## src/rtl/wallace_pkg.sv

```systemverilog
// Shared helpers for the Booth/Wallace multiplier: partial-product count,
// reduction-tree sizing, Booth digit encoding and the sign-extension constant.
package wallace_pkg;

    typedef struct packed {
        logic neg;
        logic one;
        logic two;
    } booth_sel_t;

    localparam booth_sel_t BOOTH_ZERO = 3'b000;
    localparam booth_sel_t BOOTH_POS1 = 3'b010;
    localparam booth_sel_t BOOTH_POS2 = 3'b001;
    localparam booth_sel_t BOOTH_NEG1 = 3'b110;
    localparam booth_sel_t BOOTH_NEG2 = 3'b101;

    function automatic int num_pp(input int width);
        return width / 2 + 1;
    endfunction

    // Row count after lvl levels of 3:2 reduction starting from n rows.
    function automatic int rows_after(input int n, input int lvl);
        int r;
        r = n;
        for (int i = 0; i < lvl; i++) begin
            if (r > 2) r = 2 * (r / 3) + r % 3;
        end
        return r;
    endfunction

    function automatic int tree_levels(input int n);
        int r;
        int l;
        r = n;
        l = 0;
        while (r > 2) begin
            r = 2 * (r / 3) + r % 3;
            l++;
        end
        return l;
    endfunction

    // Triplet is {b[2i+1], b[2i], b[2i-1]}.
    function automatic booth_sel_t booth_encode(input logic [2:0] trip);
        case (trip)
            3'b001, 3'b010: return BOOTH_POS1;
            3'b011:         return BOOTH_POS2;
            3'b100:         return BOOTH_NEG2;
            3'b101, 3'b110: return BOOTH_NEG1;
            default:        return BOOTH_ZERO;
        endcase
    endfunction

    // Each row's sign bit is inverted in place; this constant removes the
    // 2^(width+1+2i) that the inversion adds for every partial product.
    function automatic logic [127:0] sext_const(input int width);
        logic [127:0] k;
        k = '0;
        for (int i = 0; i < width / 2 + 1; i++) begin
            k = k - (128'd1 << (width + 1 + 2 * i));
        end
        return k;
    endfunction

endpackage

```

## src/rtl/three_to_two.sv

```systemverilog
// Full-adder cell used as the 3:2 counter of the reduction tree.
module three_to_two (
    input  logic a,
    input  logic b,
    input  logic ci,
    output logic s,
    output logic co
);
    assign s  = a ^ b ^ ci;
    assign co = (a & b) | (ci & (a ^ b));
endmodule

```

## src/rtl/wallace_mul_pipe.sv

```systemverilog
// Pipelined radix-4 Booth multiplier with a Wallace carry-save tree, an
// optional register in the middle of the tree and a registered final adder.
module wallace_mul_pipe
    import wallace_pkg::*;
#(
    parameter int WIDTH    = 16,
    parameter int PIPE_MID = 1
) (
    input  logic               clk,
    input  logic               resetn,
    input  logic               in_valid,
    output logic               in_ready,
    input  logic [WIDTH-1:0]   a,
    input  logic [WIDTH-1:0]   b,
    input  logic               sgn,
    output logic               out_valid,
    input  logic               out_ready,
    output logic [2*WIDTH-1:0] p
);
    localparam int PW      = 2 * WIDTH;
    localparam int NPP     = num_pp(WIDTH);
    localparam int NROWS   = NPP + 2;
    localparam int LEVELS  = tree_levels(NROWS);
    localparam int MID_LVL = LEVELS / 2;
    localparam logic [127:0] SEXT_ALL = sext_const(WIDTH);
    localparam logic [PW-1:0] SEXT_K  = SEXT_ALL[PW-1:0];

    logic                  adv;
    logic                  vld_p1;
    logic signed [WIDTH:0] a_ext;
    logic [WIDTH+2:0]      b_ext;
    logic [NPP-1:0]        neg_bits;
    logic [PW-1:0]         neg_row;
    logic [PW-1:0]         sum;
    logic [PW-1:0]         tree    [0:LEVELS][0:NROWS-1];
    logic [PW-1:0]         lvl_in  [0:LEVELS-1][0:NROWS-1];
    logic [PW-1:0]         rows_p1 [0:NROWS-1];

    assign adv      = !out_valid || out_ready;
    assign in_ready = adv;

    // Stage 0: Booth partial products, b carries an implicit zero below bit 0
    assign a_ext = {sgn & a[WIDTH-1], a};
    assign b_ext = {{2{sgn & b[WIDTH-1]}}, b, 1'b0};

    for (genvar i = 0; i < NPP; i++) begin : g_pp
        booth_sel_t       sel;
        logic [WIDTH+1:0] mag;
        logic [WIDTH+1:0] bits;
        assign sel         = booth_encode(b_ext[2*i+2 -: 3]);
        assign mag         = sel.two ? {a_ext, 1'b0} : (sel.one ? {a_ext[WIDTH], a_ext} : '0);
        assign bits        = sel.neg ? ~mag : mag;
        assign neg_bits[i] = sel.neg;
        assign tree[0][i]  = PW'({~bits[WIDTH+1], bits[WIDTH:0]}) << (2 * i);
    end

    always_comb begin
        neg_row = '0;
        for (int i = 0; i < NPP; i++) begin
            neg_row[2*i] = neg_bits[i];
        end
    end

    assign tree[0][NPP]     = neg_row;
    assign tree[0][NPP + 1] = SEXT_K;

    // Stage 1 boundary: rows leaving level MID_LVL, registered or passed through
    if (PIPE_MID != 0) begin : g_mid_reg
        always_ff @(posedge clk) begin
            if (!resetn) begin
                vld_p1 <= 1'b0;
                for (int r = 0; r < NROWS; r++) rows_p1[r] <= '0;
            end else if (adv) begin
                vld_p1 <= in_valid;
                for (int r = 0; r < NROWS; r++) rows_p1[r] <= tree[MID_LVL][r];
            end
        end
    end else begin : g_mid_wire
        assign vld_p1 = in_valid;
        for (genvar r = 0; r < NROWS; r++) begin : g_row
            assign rows_p1[r] = tree[MID_LVL][r];
        end
    end

    for (genvar l = 0; l < LEVELS; l++) begin : g_src
        for (genvar r = 0; r < NROWS; r++) begin : g_row
            if (l == MID_LVL) begin : g_from_mid
                assign lvl_in[l][r] = rows_p1[r];
            end else begin : g_from_tree
                assign lvl_in[l][r] = tree[l][r];
            end
        end
    end

    for (genvar l = 0; l < LEVELS; l++) begin : g_lvl
        localparam int RI = rows_after(NROWS, l);
        localparam int RO = rows_after(NROWS, l + 1);
        localparam int NG = RI / 3;

        for (genvar g = 0; g < NG; g++) begin : g_grp
            logic [PW-1:0] s;
            logic [PW-1:0] cy;
            logic          unused_cy_top;
            for (genvar c = 0; c < PW; c++) begin : g_col
                three_to_two u_csa (
                    .a  (lvl_in[l][3*g][c]),
                    .b  (lvl_in[l][3*g+1][c]),
                    .ci (lvl_in[l][3*g+2][c]),
                    .s  (s[c]),
                    .co (cy[c])
                );
            end
            assign tree[l+1][2*g]   = s;
            assign tree[l+1][2*g+1] = {cy[PW-2:0], 1'b0};
            assign unused_cy_top    = cy[PW-1];
        end

        // Rows not consumed by a counter move down unchanged.
        for (genvar r = 2 * NG; r < NROWS; r++) begin : g_pass
            if (r < RO) begin : g_keep
                assign tree[l+1][r] = lvl_in[l][r + NG];
            end else begin : g_zero
                assign tree[l+1][r] = '0;
            end
        end
    end

    assign sum = tree[LEVELS][0] + tree[LEVELS][1];

    // Stage 2 boundary: output register, p only reloads on a valid product
    always_ff @(posedge clk) begin
        if (!resetn) begin
            out_valid <= 1'b0;
            p         <= '0;
        end else if (adv) begin
            out_valid <= vld_p1;
            if (vld_p1) p <= sum;
        end
    end

endmodule
```

## config.mk

```make
export PLATFORM = asap7
export DESIGN_NAME = wallace_mul_pipe
export DESIGN_NICKNAME = d
export VERILOG_FILES = /design/src/rtl/wallace_pkg.sv /design/src/rtl/three_to_two.sv /design/src/rtl/wallace_mul_pipe.sv
export SDC_FILE = /design/constraint.sdc
export NUM_CORES = 1
export LEC_CHECK = 0
export BUFFER_PORTS_ARGS = -buffer_cell BUFx2_ASAP7_75t_R
export CORE_MARGIN = 1.5
export CORE_UTILIZATION = 55
export CORNER = TC
export CTS_CLUSTER_DIAMETER = 30
export DETAILED_ROUTE_END_ITERATION = 16
export PLACE_DENSITY = 0.84
export REMOVE_ABC_BUFFERS = 1
export SLEW_MARGIN = 0
export SYNTH_ARGS = -nofsm -noshare
export SYNTH_HDL_FRONTEND = slang
export SYNTH_HIERARCHICAL = 1
export SYNTH_MINIMUM_KEEP_SIZE = 0
export SYNTH_SLANG_ARGS = --single-unit
export TNS_END_PERCENT = 100
```

## constraint.sdc

```tcl
# times in ps, capacitances in fF
create_clock -name clk -period 720 [get_ports clk]
set_clock_uncertainty 10 [all_clocks]
set_input_delay 72 -clock clk [delete_from_list [all_inputs] [get_ports clk]]
set_output_delay 72 -clock clk [all_outputs]
set_load 2 [all_outputs]
```

After elaboration in Yosys (flattened, before gate mapping)
Memories as Yosys holds them, arrays and structs flattened.
Index checks and enable logic that the tools add are counted.
{ "op_classes": {"addsub": 1, "eq_ne": 51, "n_mux": 51, "n_bitwise": 1041, "n_reduce_logical": 19} }
{ "op_table": {"columns": ["op", "count"], "rows": [
  ["$mux W18", 24],
  ["$xor A1 B1 Y1", 415],
  ["$and A1 B1 Y1", 407],
  ["$mux W32", 11],
  ["$or A1 B1 Y1", 202],
  ["$not A18 Y18", 8],
  ["$pmux W3 S4", 8],
  ["$eq A3 B3 Y1 const B", 24],
  ["$eq A3 B2 Y1 const B", 16],
  ["$mux W16", 3],
  ["$add A32 B32 Y32", 1],
  ["$reduce_or A2 Y1", 16],
  ["$eq A3 B1 Y1 const B", 8],
  ["$not A16 Y16", 1],
  ["$pmux W3 S3", 1],
  ["$not A1 Y1", 8],
  ["$eq A2 B2 Y1 const B", 2],
  ["$mux W1", 4],
  ["$eq A2 B1 Y1 const B", 1],
  ["$reduce_and A2 Y1", 1],
  ["$logic_not A1 Y1", 1],
  ["$logic_or A1 B1 Y1", 1]
]} }
{ "totals": {"ff_bits": 34, "ramBits": 352, "in_bits": 37, "wordCells": 1167, "n_memories": 1} }
{ "memory_table": {"columns": ["name", "words", "width", "read_ports", "rd_clocked_by_memory_dff", "wr", "line", "source"], "rows": [
  ["rows_p1", 11, 32, 6, 0, 11, "wallace_mul_pipe.sv:37", "logic [PW-1:0] rows_p1 [0:NROWS-1];"]
]} }

Longest topological paths before layout
Gate-level depths: netlist of run 1.
{ "logic_depth": {"ltp_word": 15, "ltp_mapped": 17} }

Cells and area by module
The synthesis of run 1 kept the hierarchy.
{ "by_module_without_submodules": {"columns": ["mod", "instances", "cells_per_inst", "area_per_inst_um2", "seq_area_each_um2"], "rows": [
  ["wallace_mul_pipe", 1, 1743, 201.160, 49.280],
  ["three_to_two", 288, 3, 0.350, 0.000]
]} }

Worst setup path before layout of run 1
No wires, ideal clock.
{ "synth_timing": {"path_type": "flip-flop to flip-flop", "start": "mem rows_p1[0][141] in the netlist's numbering", "end": "reg p[31]", "setup_time_ps": 17.9, "arrival_ps": 570.0, "t_required_ps": 692.1, "setup_slack_ps": 122.1, "stages_incl_launch_ff": 16, "n_path_buf": 0, "period_less_slack_ps": 597.9, "cell_sequence": "DFFHQNx1 INVx1 FAx1 INVx3 FAx1 INVx3 FAx1 INVx3 XOR2x2 AND2x2 AO21x1 AO21x1 AO221x1 AO21x1 XNOR2x2 OA21x2"} }
{ "synth_rtl": {"columns": ["element", "line", "source"], "rows": [
  ["start: declaration", "wallace_mul_pipe.sv:37", null],
  ["end signal: assignment", "wallace_mul_pipe.sv:137", "if (vld_p1) p <= sum;"],
  ["end: declaration", "wallace_mul_pipe.sv:18", "output logic [2*WIDTH-1:0] p"]
]} }

==> results.tsv, run 1 <==
metric	value	unit
max_slew headroom	25.5	%
Chip Width	26.4	um
Top delay family on crit path	adder cells	
CTS H-tree depth	4	
clk sink count	169	
grt total ovfl	0	
most common cell after layout, fill and taps aside	INVx3	
post-CTS sizing	0	
via count	19359	
post-DR wirelength/cell	1.87	um
maximum VDD drop	7020	uV
Power Total	3.88	mW
Syn Inst Count	2598	
die area	697	um2
fin crit period	632	ps
setup bufs post-CTS	0	
CP Data Arrival Time	687	ps
DR iter-0 viols	638	
CP max-delay cell	FAx1	
hold_buf cts	0	
Ant. Diodes	0	
most frequent cells in the layout	INVx3, AND2x2, FAx1	
Cell Chain, Critical Path	INVx1 > FAx1 > INVx3 > FAx1 > INVx3 > FAx1 > INVx3 > XOR2x2 > AND2x2 > AO21x1 > AO21x1 > AO221x1 > AO21x1 > XNOR2x2 > OA21x2	
die height	26.4	um
final wirelength	5430	um
Post-Syn Area	301	um2
slowest stage delay, CP	93	ps
Tightest Pin Transition	238	ps
critical path type	reg2reg	
Core Util, Final	58.4	%
average size of a mapped cell	0.116	um2
Hold Crit Class	in2reg	
Worst-path clk slew	15	ps
final setup fails	0	
number of buffers created by CTS	17	
core area	543	um2
Static Leak	262	nW
first-pass GRT wire length	9020	um
CP Data Required Time	774	ps
hpwl dp	4320	um
row count	86	
routability-driven placement congestion ratio	0.581	
largest net degree at the start of global routing	142	
CTS tree	built	
maximum clock path buffer count	2	
yosys warns	320	
CP Capture Type	register	
Total GRT Usage	9.65	%
Non-Filler Instances	2903	
vias in the first global route	18636	
Antenna Violating Nets Remaining	0	
Via density	6.67	
Initial Util	55.5	%
fin nets	3044	
root buf cell	BUFx8	
DRC	0	
worst-skew pair later-pin latency	83	ps
Synth-to-Final Area Change	5.27	%
Detailed Routing Iterations Pass 1	4	
Critical Path Source Type	register	
Pwr Density	12200	nW/um2
status	completed	
Port Buf Inserts	70	
RSZ-0062 raised after global routing	no	
final period utilization	87.8	%
share of layout cells above drive strength 1	48.4	%
crit-path max FO	9	
I/O pin count	71	
Hold Slack	14.9	ps
Cell Count Post-Placement	2870	
Buffers & Inverters on Critical Path	4	
number of max-cap violations	0	
Final Slew Violations	0	
layout filler cell count	2592	
endpoints failing hold	0	
FMAX	1580	MHz
## final timing paths
path / startpoint / end / slack (ps) / depth (start not counted)
max reg2reg: rows_p1[0][141] / p[31] / 88 / 15
min reg2reg: p[1] / p[1] / 66 / 2
min: in_valid / vld_p1 / 15 / 2
max: rows_p1[0][141] / p[31] / 88 / 15
## power by group
part           total, mW  internal [mW]  switching [mW]
logic               3.13           1.52            1.61
registers          0.427          0.404          0.0228
clock network      0.325          0.193           0.132
## final cells by class
type / instances / area, um2 / area share (%)
Timing Repair Buffer: 80 / 6.40 / 2.02
Multi-Input combinational cell: 1514 / 191 / 60.1
Inverter: 752 / 49.5 / 15.6
Clock inverter: 11 / 2.01 / 0.634
Clock buffer: 21 / 6.23 / 1.96
Tie cell: 184 / 8.05 / 2.54
Tap cell: 172 / 5.02 / 1.58
Sequential cell: 169 / 49.3 / 15.5
## layer usage
metal / track usage, % / routed length [um]
M2: 23.1 / 1950
M3: 20.4 / 2780
M4: 1.64 / 632
M5: 1.54 / 71
M6: 0 / 0
M7: 0 / 0
## sequential cells by signal, indices dropped and copies added (netlist names)
signal	flops
out_valid	1
rows_p1	135
p	32
vld_p1	1
## metrics by stage
stage          worst slack, ps  setup TNS [ps]  instance area [um2]
3_3_place_gp              90.1               0                  308
3_5_place_dp              83.3               0                  308
5_1_grt                   65.8               0                  317
6_report                  87.5               0                  317
4_1_cts                   83.5               0                  317
2_1_floorplan             -328          -31173                  297
## worst register-to-register path, stage by stage, from the launching register on
cell and delay (ps):
DFFHQNx1 48, INVx1 61, FAx1 95, INVx3 17, FAx1 63, INVx3 18, FAx1 63, INVx3 20
XOR2x2 34, AND2x2 26, AO21x1 33, AO21x1 30, AO221x1 30, AO21x1 24, XNOR2x2 29, OA21x2 20
No activity file was read; power rests on OpenSTA's default activity.
==> run 2: changes to the inputs <==
--- a/config.mk
+++ b/config.mk
@@ -5,13 +5,14 @@
 export SDC_FILE = /design/constraint.sdc
 export NUM_CORES = 1
 export LEC_CHECK = 0
-export BUFFER_PORTS_ARGS = -buffer_cell BUFx2_ASAP7_75t_R
-export CORE_MARGIN = 1.5
+export CORE_MARGIN = 2
 export CORE_UTILIZATION = 55
 export CORNER = TC
 export CTS_CLUSTER_DIAMETER = 30
 export DETAILED_ROUTE_END_ITERATION = 16
-export PLACE_DENSITY = 0.84
+export DONT_BUFFER_PORTS = 1
+export GPL_TIMING_DRIVEN = 0
+export PLACE_DENSITY = 0.83
 export REMOVE_ABC_BUFFERS = 1
 export SLEW_MARGIN = 0
 export SYNTH_ARGS = -nofsm -noshare
==> results.tsv, run 2 (synthesis results as in run 1) <==
metric	value	unit	change
endpoints failing hold	0		unchanged
net switching power	1.74	mW	-1.5%
vias in the first global route	18575		-0.33%
RSZ-0062 raised after global routing	no		
Antenna Violating Nets Remaining	0		unchanged
number of buffers created by CTS	17		unchanged
Port Buf Inserts	0		-100%
fin nets	2978		-2.2%
row count	86		unchanged
final period utilization	89.7	%	+1.8 points
post-DR wirelength/cell	1.94	um	+3.8%
grt total ovfl	0		unchanged
hold_sp	b[1]		
Via density	6.75		+1.2%
largest net degree at the start of global routing	172		+21%
core area	542	um2	-0.23%
wire length on M4	764	um	+21%
Tightest Pin Transition	198	ps	-40.3 ps
share of layout cells above drive strength 1	47.1	%	-1.3 points
Most flops, register	rows_p1		
Worst path depth	15		unchanged
M3 Wirelength	2760	um	-0.61%
die area	751	um2	+7.7%
slowest stage delay, CP	96	ps	+3 ps
final setup fails	0		unchanged
Reg power frac	11.1	%	about the same
CP max-delay cell	FAx1		
Power Total	3.83	mW	-1.3%
Combinational Power Share	80.5	%	about the same
Hold Slack	9.23	ps	-5.62 ps
die height	27.4	um	+3.8%
I/O pin count	71		unchanged
Largest register FFs	135		unchanged
most common cell after layout, fill and taps aside	INVx3		
Hold Path Stages	2		unchanged
Hold Crit Class	in2reg		
root buf cell	BUFx8		
CP Capture Type	register		
CP Data Arrival Time	701	ps	+14 ps
critical path type	reg2reg		
routability-driven placement congestion ratio	0.569		-2.0%
maximum VDD drop	6270	uV	-11%
post-CTS sizing	0		unchanged
setup TNS	0	ps	unchanged
DRC	0		unchanged
Total GRT Usage	9.06	%	-0.60 points
via count	19139		-1.1%
status	completed		
Ant. Diodes	0		unchanged
max_slew headroom	38.1	%	+13 points
Non-Filler Instances	2837		-2.3%
Final Slew Violations	0		unchanged
final wirelength	5510	um	+1.5%
DR iter-0 viols	668		+4.7%
CP Data Required Time	775	ps	about the same
worst reg2reg endpoint	p[31]		
hpwl dp	4340	um	+0.46%
placement-stage cell area	305	um2	-1.0%
worst reg-to-reg path cell count	15		unchanged
Static Leak	260	nW	-0.75%
Cell Chain, Critical Path	INVx1 > FAx1 > INVx3 > FAx1 > INVx3 > FAx1 > INVx3 > XOR2x2 > AND2x2 > AO21x1 > AO21x1 > AO221x1 > AO21x1 > XNOR2x2 > OA21x2		
Initial Util	55.6	%	+0.13 points
M2 WL	1850	um	-5.0%
most frequent cells in the layout	INVx3, AND2x2, FAx1		
Synth-to-Final Area Change	4.10	%	
worst-skew pair later-pin latency	81	ps	-2 ps
Cell Count Post-Placement	2804		-2.3%
Buffers & Inverters on Critical Path	4		unchanged
clk sink count	169		unchanged
first-pass GRT wire length	9100	um	+0.85%
fin crit period	646	ps	+13.1 ps
Pwr Density	12200	nW/um2	-0.15%
R2R setup slack	74	ps	-13 ps
Worst Setup SP	rows_p1[0][141]		
Worst-path clk slew	14	ps	about the same
Top delay family on crit path	adder cells		
Critical Path Sink	p[31]		
maximum clock path buffer count	2		unchanged
Chip Width	27.4	um	+3.8%
final non-filler cell area	314	um2	-1.1%
CTS H-tree depth	4		unchanged
FMAX	1550	MHz	-2.0%
r2r startpoint	rows_p1[0][141]		
crit-path max FO	9		unchanged
setup bufs post-CTS	0		unchanged
number of max-cap violations	0		unchanged
Int Power	2.09	mW	-1.0%
Detailed Routing Iterations Pass 1	6		+2
clock power share	8.3	%	about the same
Top Registers	rows_p1 (135), p (32)		
switching part of the total	45.4	%	-0.13 points
CTS tree	built		
Critical Path Source Type	register		
[run 2: changes by cell type in the layout (fill, tap and decap cells not counted)]
cell	before	now
BUFx4f	0	1
INVx3	571	572
BUFx2	70	1
BUFx10	2	5
BUFx24	2	3
INVx4	0	1
CKINVDCx5p33	3	4
BUFx6f	1	7
INVx6	2	0
BUFx3	9	0
[run 2: power by group through the flow]
stage	Sequential, mW	Clock (mW)	Combinational, mW
after floorplan	0.433	0	2.83
after global placement	0.434	0	3.04
after detailed placement	0.435	0	3.08
after CTS	0.427	0.323	3.09
after global routing	0.429	0.331	3.22
final	0.426	0.320	3.08
[run 2: layer usage]
layer / GRT usage, % / share of wire (%)
M3: 18.7 / 50
M7: 0 / 0
M5: 1.91 / 2.4
M6: 0 / 0.036
M4: 2.62 / 14
M2: 20.7 / 34
[run 2: worst min path at each step]
stage,end,slack [ps]
after detailed placement,out_valid,67
after floorplan,out_valid,57
after global placement,out_valid,65
after global routing,rows_p1[0][126],5
after CTS,rows_p1[0][126],4
final,rows_p1[0][126],9
[run 2: cell type report]
class                   count  area, um2
well taps                 172       5.02
clock buffers              20       6.07
fillers                  2568        228
tie cells                 184       8.05
flip-flops and latches    169       49.3
inverters                 752       49.5
repair buffers             14       2.78
multi-input cells        1514        191
clock inverters            12       2.25
[run 2: repair_timing]
action	in CTS	in global routing
setup endpoints to repair	0	0
hold buffers	1	0
hold endpoints to repair	1	0
[run 2: metrics by stage]
step	utilization (%)	setup WS (ps)
floorplan	-	-328
detailed placement	56.4	70.4
CTS	57.9	70.4
global route	57.9	52.3
global placement	55.8	-765
finish	57.9	74.4
==> run 3: changes to the inputs <==
--- a/config.mk
+++ b/config.mk
@@ -6,13 +6,13 @@
 export NUM_CORES = 1
 export LEC_CHECK = 0
 export CORE_MARGIN = 2
-export CORE_UTILIZATION = 55
+export CORE_UTILIZATION = 25
 export CORNER = TC
 export CTS_CLUSTER_DIAMETER = 30
 export DETAILED_ROUTE_END_ITERATION = 16
 export DONT_BUFFER_PORTS = 1
 export GPL_TIMING_DRIVEN = 0
-export PLACE_DENSITY = 0.83
+export PLACE_DENSITY = 0.51
 export REMOVE_ABC_BUFFERS = 1
 export SLEW_MARGIN = 0
 export SYNTH_ARGS = -nofsm -noshare
==> constraint.sdc (replaced) <==
# times in ps, capacitances in fF
create_clock -name clk -period 704 [get_ports clk]
set_clock_uncertainty 10 [all_clocks]
set_input_delay 70.4 -clock clk [delete_from_list [all_inputs] [get_ports clk]]
set_output_delay 70.4 -clock clk [all_outputs]
set_load 2 [all_outputs]
==> results.tsv, run 3 (synthesis results as in run 1) <==
metric	value	unit	change
status	complete, but fails checks		
failing checks	slew limit		
most frequent cells in the layout	INVx3, AND2x2, FAx1		
Cell Count Post-Placement	2950		+5.2%
fin nets	2981		+0.10%
row count	127		+48%
grt total ovfl	0		unchanged
I/O pin count	71		unchanged
Port Buf Inserts	0		unchanged
Detailed Routing Iterations Pass 1	4		-2
FMAX	1550	MHz	+0.39%
Cell Chain, Critical Path	INVx1 > FAx1 > INVx3 > FAx1 > INVx3 > FAx1 > INVx3 > XOR2x2 > AND2x2 > AO21x1 > AO21x1 > AO221x1 > AO21x1 > XNOR2x2 > OA21x2		
routability-driven placement congestion ratio	0.542		-4.9%
worst-skew pair later-pin latency	84	ps	+3 ps
via count	18278		-4.5%
most common cell after layout, fill and taps aside	INVx3		
Largest register FFs	135		unchanged
first-pass GRT wire length	9610	um	+5.6%
Worst-path clk slew	15	ps	about the same
layout filler cell count	5477		+110%
vias in the first global route	16721		-10%
die area	1500	um2	+100%
CTS tree	built		
final setup fails	0		unchanged
Top Registers	rows_p1 (135), p (32)		
Non-Filler Instances	2986		+5.3%
Buffers & Inverters on Critical Path	4		unchanged
hold_buf cts	2		+1
die height	38.7	um	+41%
final non-filler cell area	318	um2	+1.5%
CP max-delay cell	FAx1		
Total GRT Usage	5.10	%	-4.0 points
maximum clock path buffer count	2		unchanged
Tightest Pin Transition	345	ps	+147 ps
CP Capture Type	register		
placement-stage cell area	310	um2	+1.4%
final wirelength	6250	um	+13%
final period utilization	91.4	%	+1.7 points
DRC	0		unchanged
Ant. Diodes	0		unchanged
CP Data Arrival Time	698	ps	-3 ps
Final Slew Violations	34		+34
crit-path max FO	9		unchanged
Core Util, Final	26.8	%	-31 points
final worst slack	60.9	ps	-13.5 ps
Synth-to-Final Area Change	5.71	%	
Hold Crit Class	in2reg		
core area	1190	um2	+120%
Initial Util	25.4	%	-30 points
Top delay family on crit path	adder cells		
endpoints failing hold	0		unchanged
largest net degree at the start of global routing	172		unchanged
root buf cell	BUFx8		
CTS H-tree depth	4		unchanged
Static Leak	262	nW	+0.77%
Antenna Violating Nets Remaining	0		unchanged
maximum VDD drop	5480	uV	-13%
CP Data Required Time	759	ps	-16 ps
post-CTS sizing	0		unchanged
critical path type	reg2reg		
DP Worst Slack	55.7	ps	-14.7 ps
setup bufs post-CTS	0		unchanged
Via density	6.12		-9.3%
share of layout cells above drive strength 1	47.2	%	+0.059 points
max_slew headroom	-7.74	%	-46 points
slowest stage delay, CP	93	ps	-2 ps
post-DR wirelength/cell	2.09	um	+7.8%
number of max-cap violations	0		unchanged
Critical Path Source Type	register		
Most flops, register	rows_p1		
Chip Width	38.7	um	+41%
hpwl dp	4900	um	+13%
DR iter-0 viols	643		-3.7%
number of buffers created by CTS	17		unchanged
setup TNS	0	ps	unchanged
fin crit period	643	ps	-2.49 ps
Pwr Density	12400	nW/um2	+1.1%
clk sink count	169		unchanged
RSZ-0062 raised after global routing	no		
[run 3: path summary, 6_finish.rpt]
path | startpoint | endpoint | slack (ps) | cells past startpoint
worst max-delay path | rows_p1[0][141] | p[31] | 61 | 15
worst min-delay path | resetn | rows_p1[0][141] | 6 | 2
worst max register to register | rows_p1[0][141] | p[31] | 61 | 15
worst min register to register | vld_p1 | out_valid | 69 | 1
[run 3: through the flow]
step           total power [mW]  hold WS (ps)
3_5_place_dp               3.61          72.1
6_report                   3.93          6.45
3_3_place_gp               3.61          70.8
5_1_grt                    4.12          4.93
4_1_cts                    3.97          5.12
2_1_floorplan              3.33          57.4
[run 3: worst register-to-register path, stage by stage, from the launching register on]
cell      delay, ps
DFFHQNx1         48
INVx1            64
FAx1             98
INVx3            17
FAx1             62
INVx3            17
FAx1             63
INVx3            20
XOR2x2           34
AND2x2           26
AO21x1           33
AO21x1           32
AO221x1          31
AO21x1           24
XNOR2x2          29
OA21x2           20
[run 3: area by class of cell]
type / instances / area (um2) / share of cell area, %
repair buffers: 17 / 3.43 / 1.08
flip-flops and latches: 169 / 49.3 / 15.5
clock buffers: 25 / 7.06 / 2.22
tie cells: 184 / 8.05 / 2.53
multi-input cells: 1514 / 191 / 59.9
clock inverters: 7 / 1.21 / 0.380
inverters: 752 / 49.5 / 15.5
well taps: 318 / 9.27 / 2.91
[run 3: routing by layer]
| layer | global-route usage, % | wire length, um | vias to the layer above |
|---|---|---|---|
| M1 | - | - | 7057 |
| M2 | 12.8 | 2760 | 10517 |
| M3 | 9.68 | 2880 | 649 |
| M4 | 1.51 | 525 | 55 |
| M5 | 0.815 | 89 | 0 |
| M6 | 0 | 0 | 0 |
| M7 | 0 | 0 | - |
[run 3: power by group]
part,total (mW),internal (mW),leakage [nW],switching (mW)
Clock,0.352,0.219,12.0,0.133
Combinational,3.15,1.54,212,1.61
Sequential,0.434,0.413,38.3,0.0214
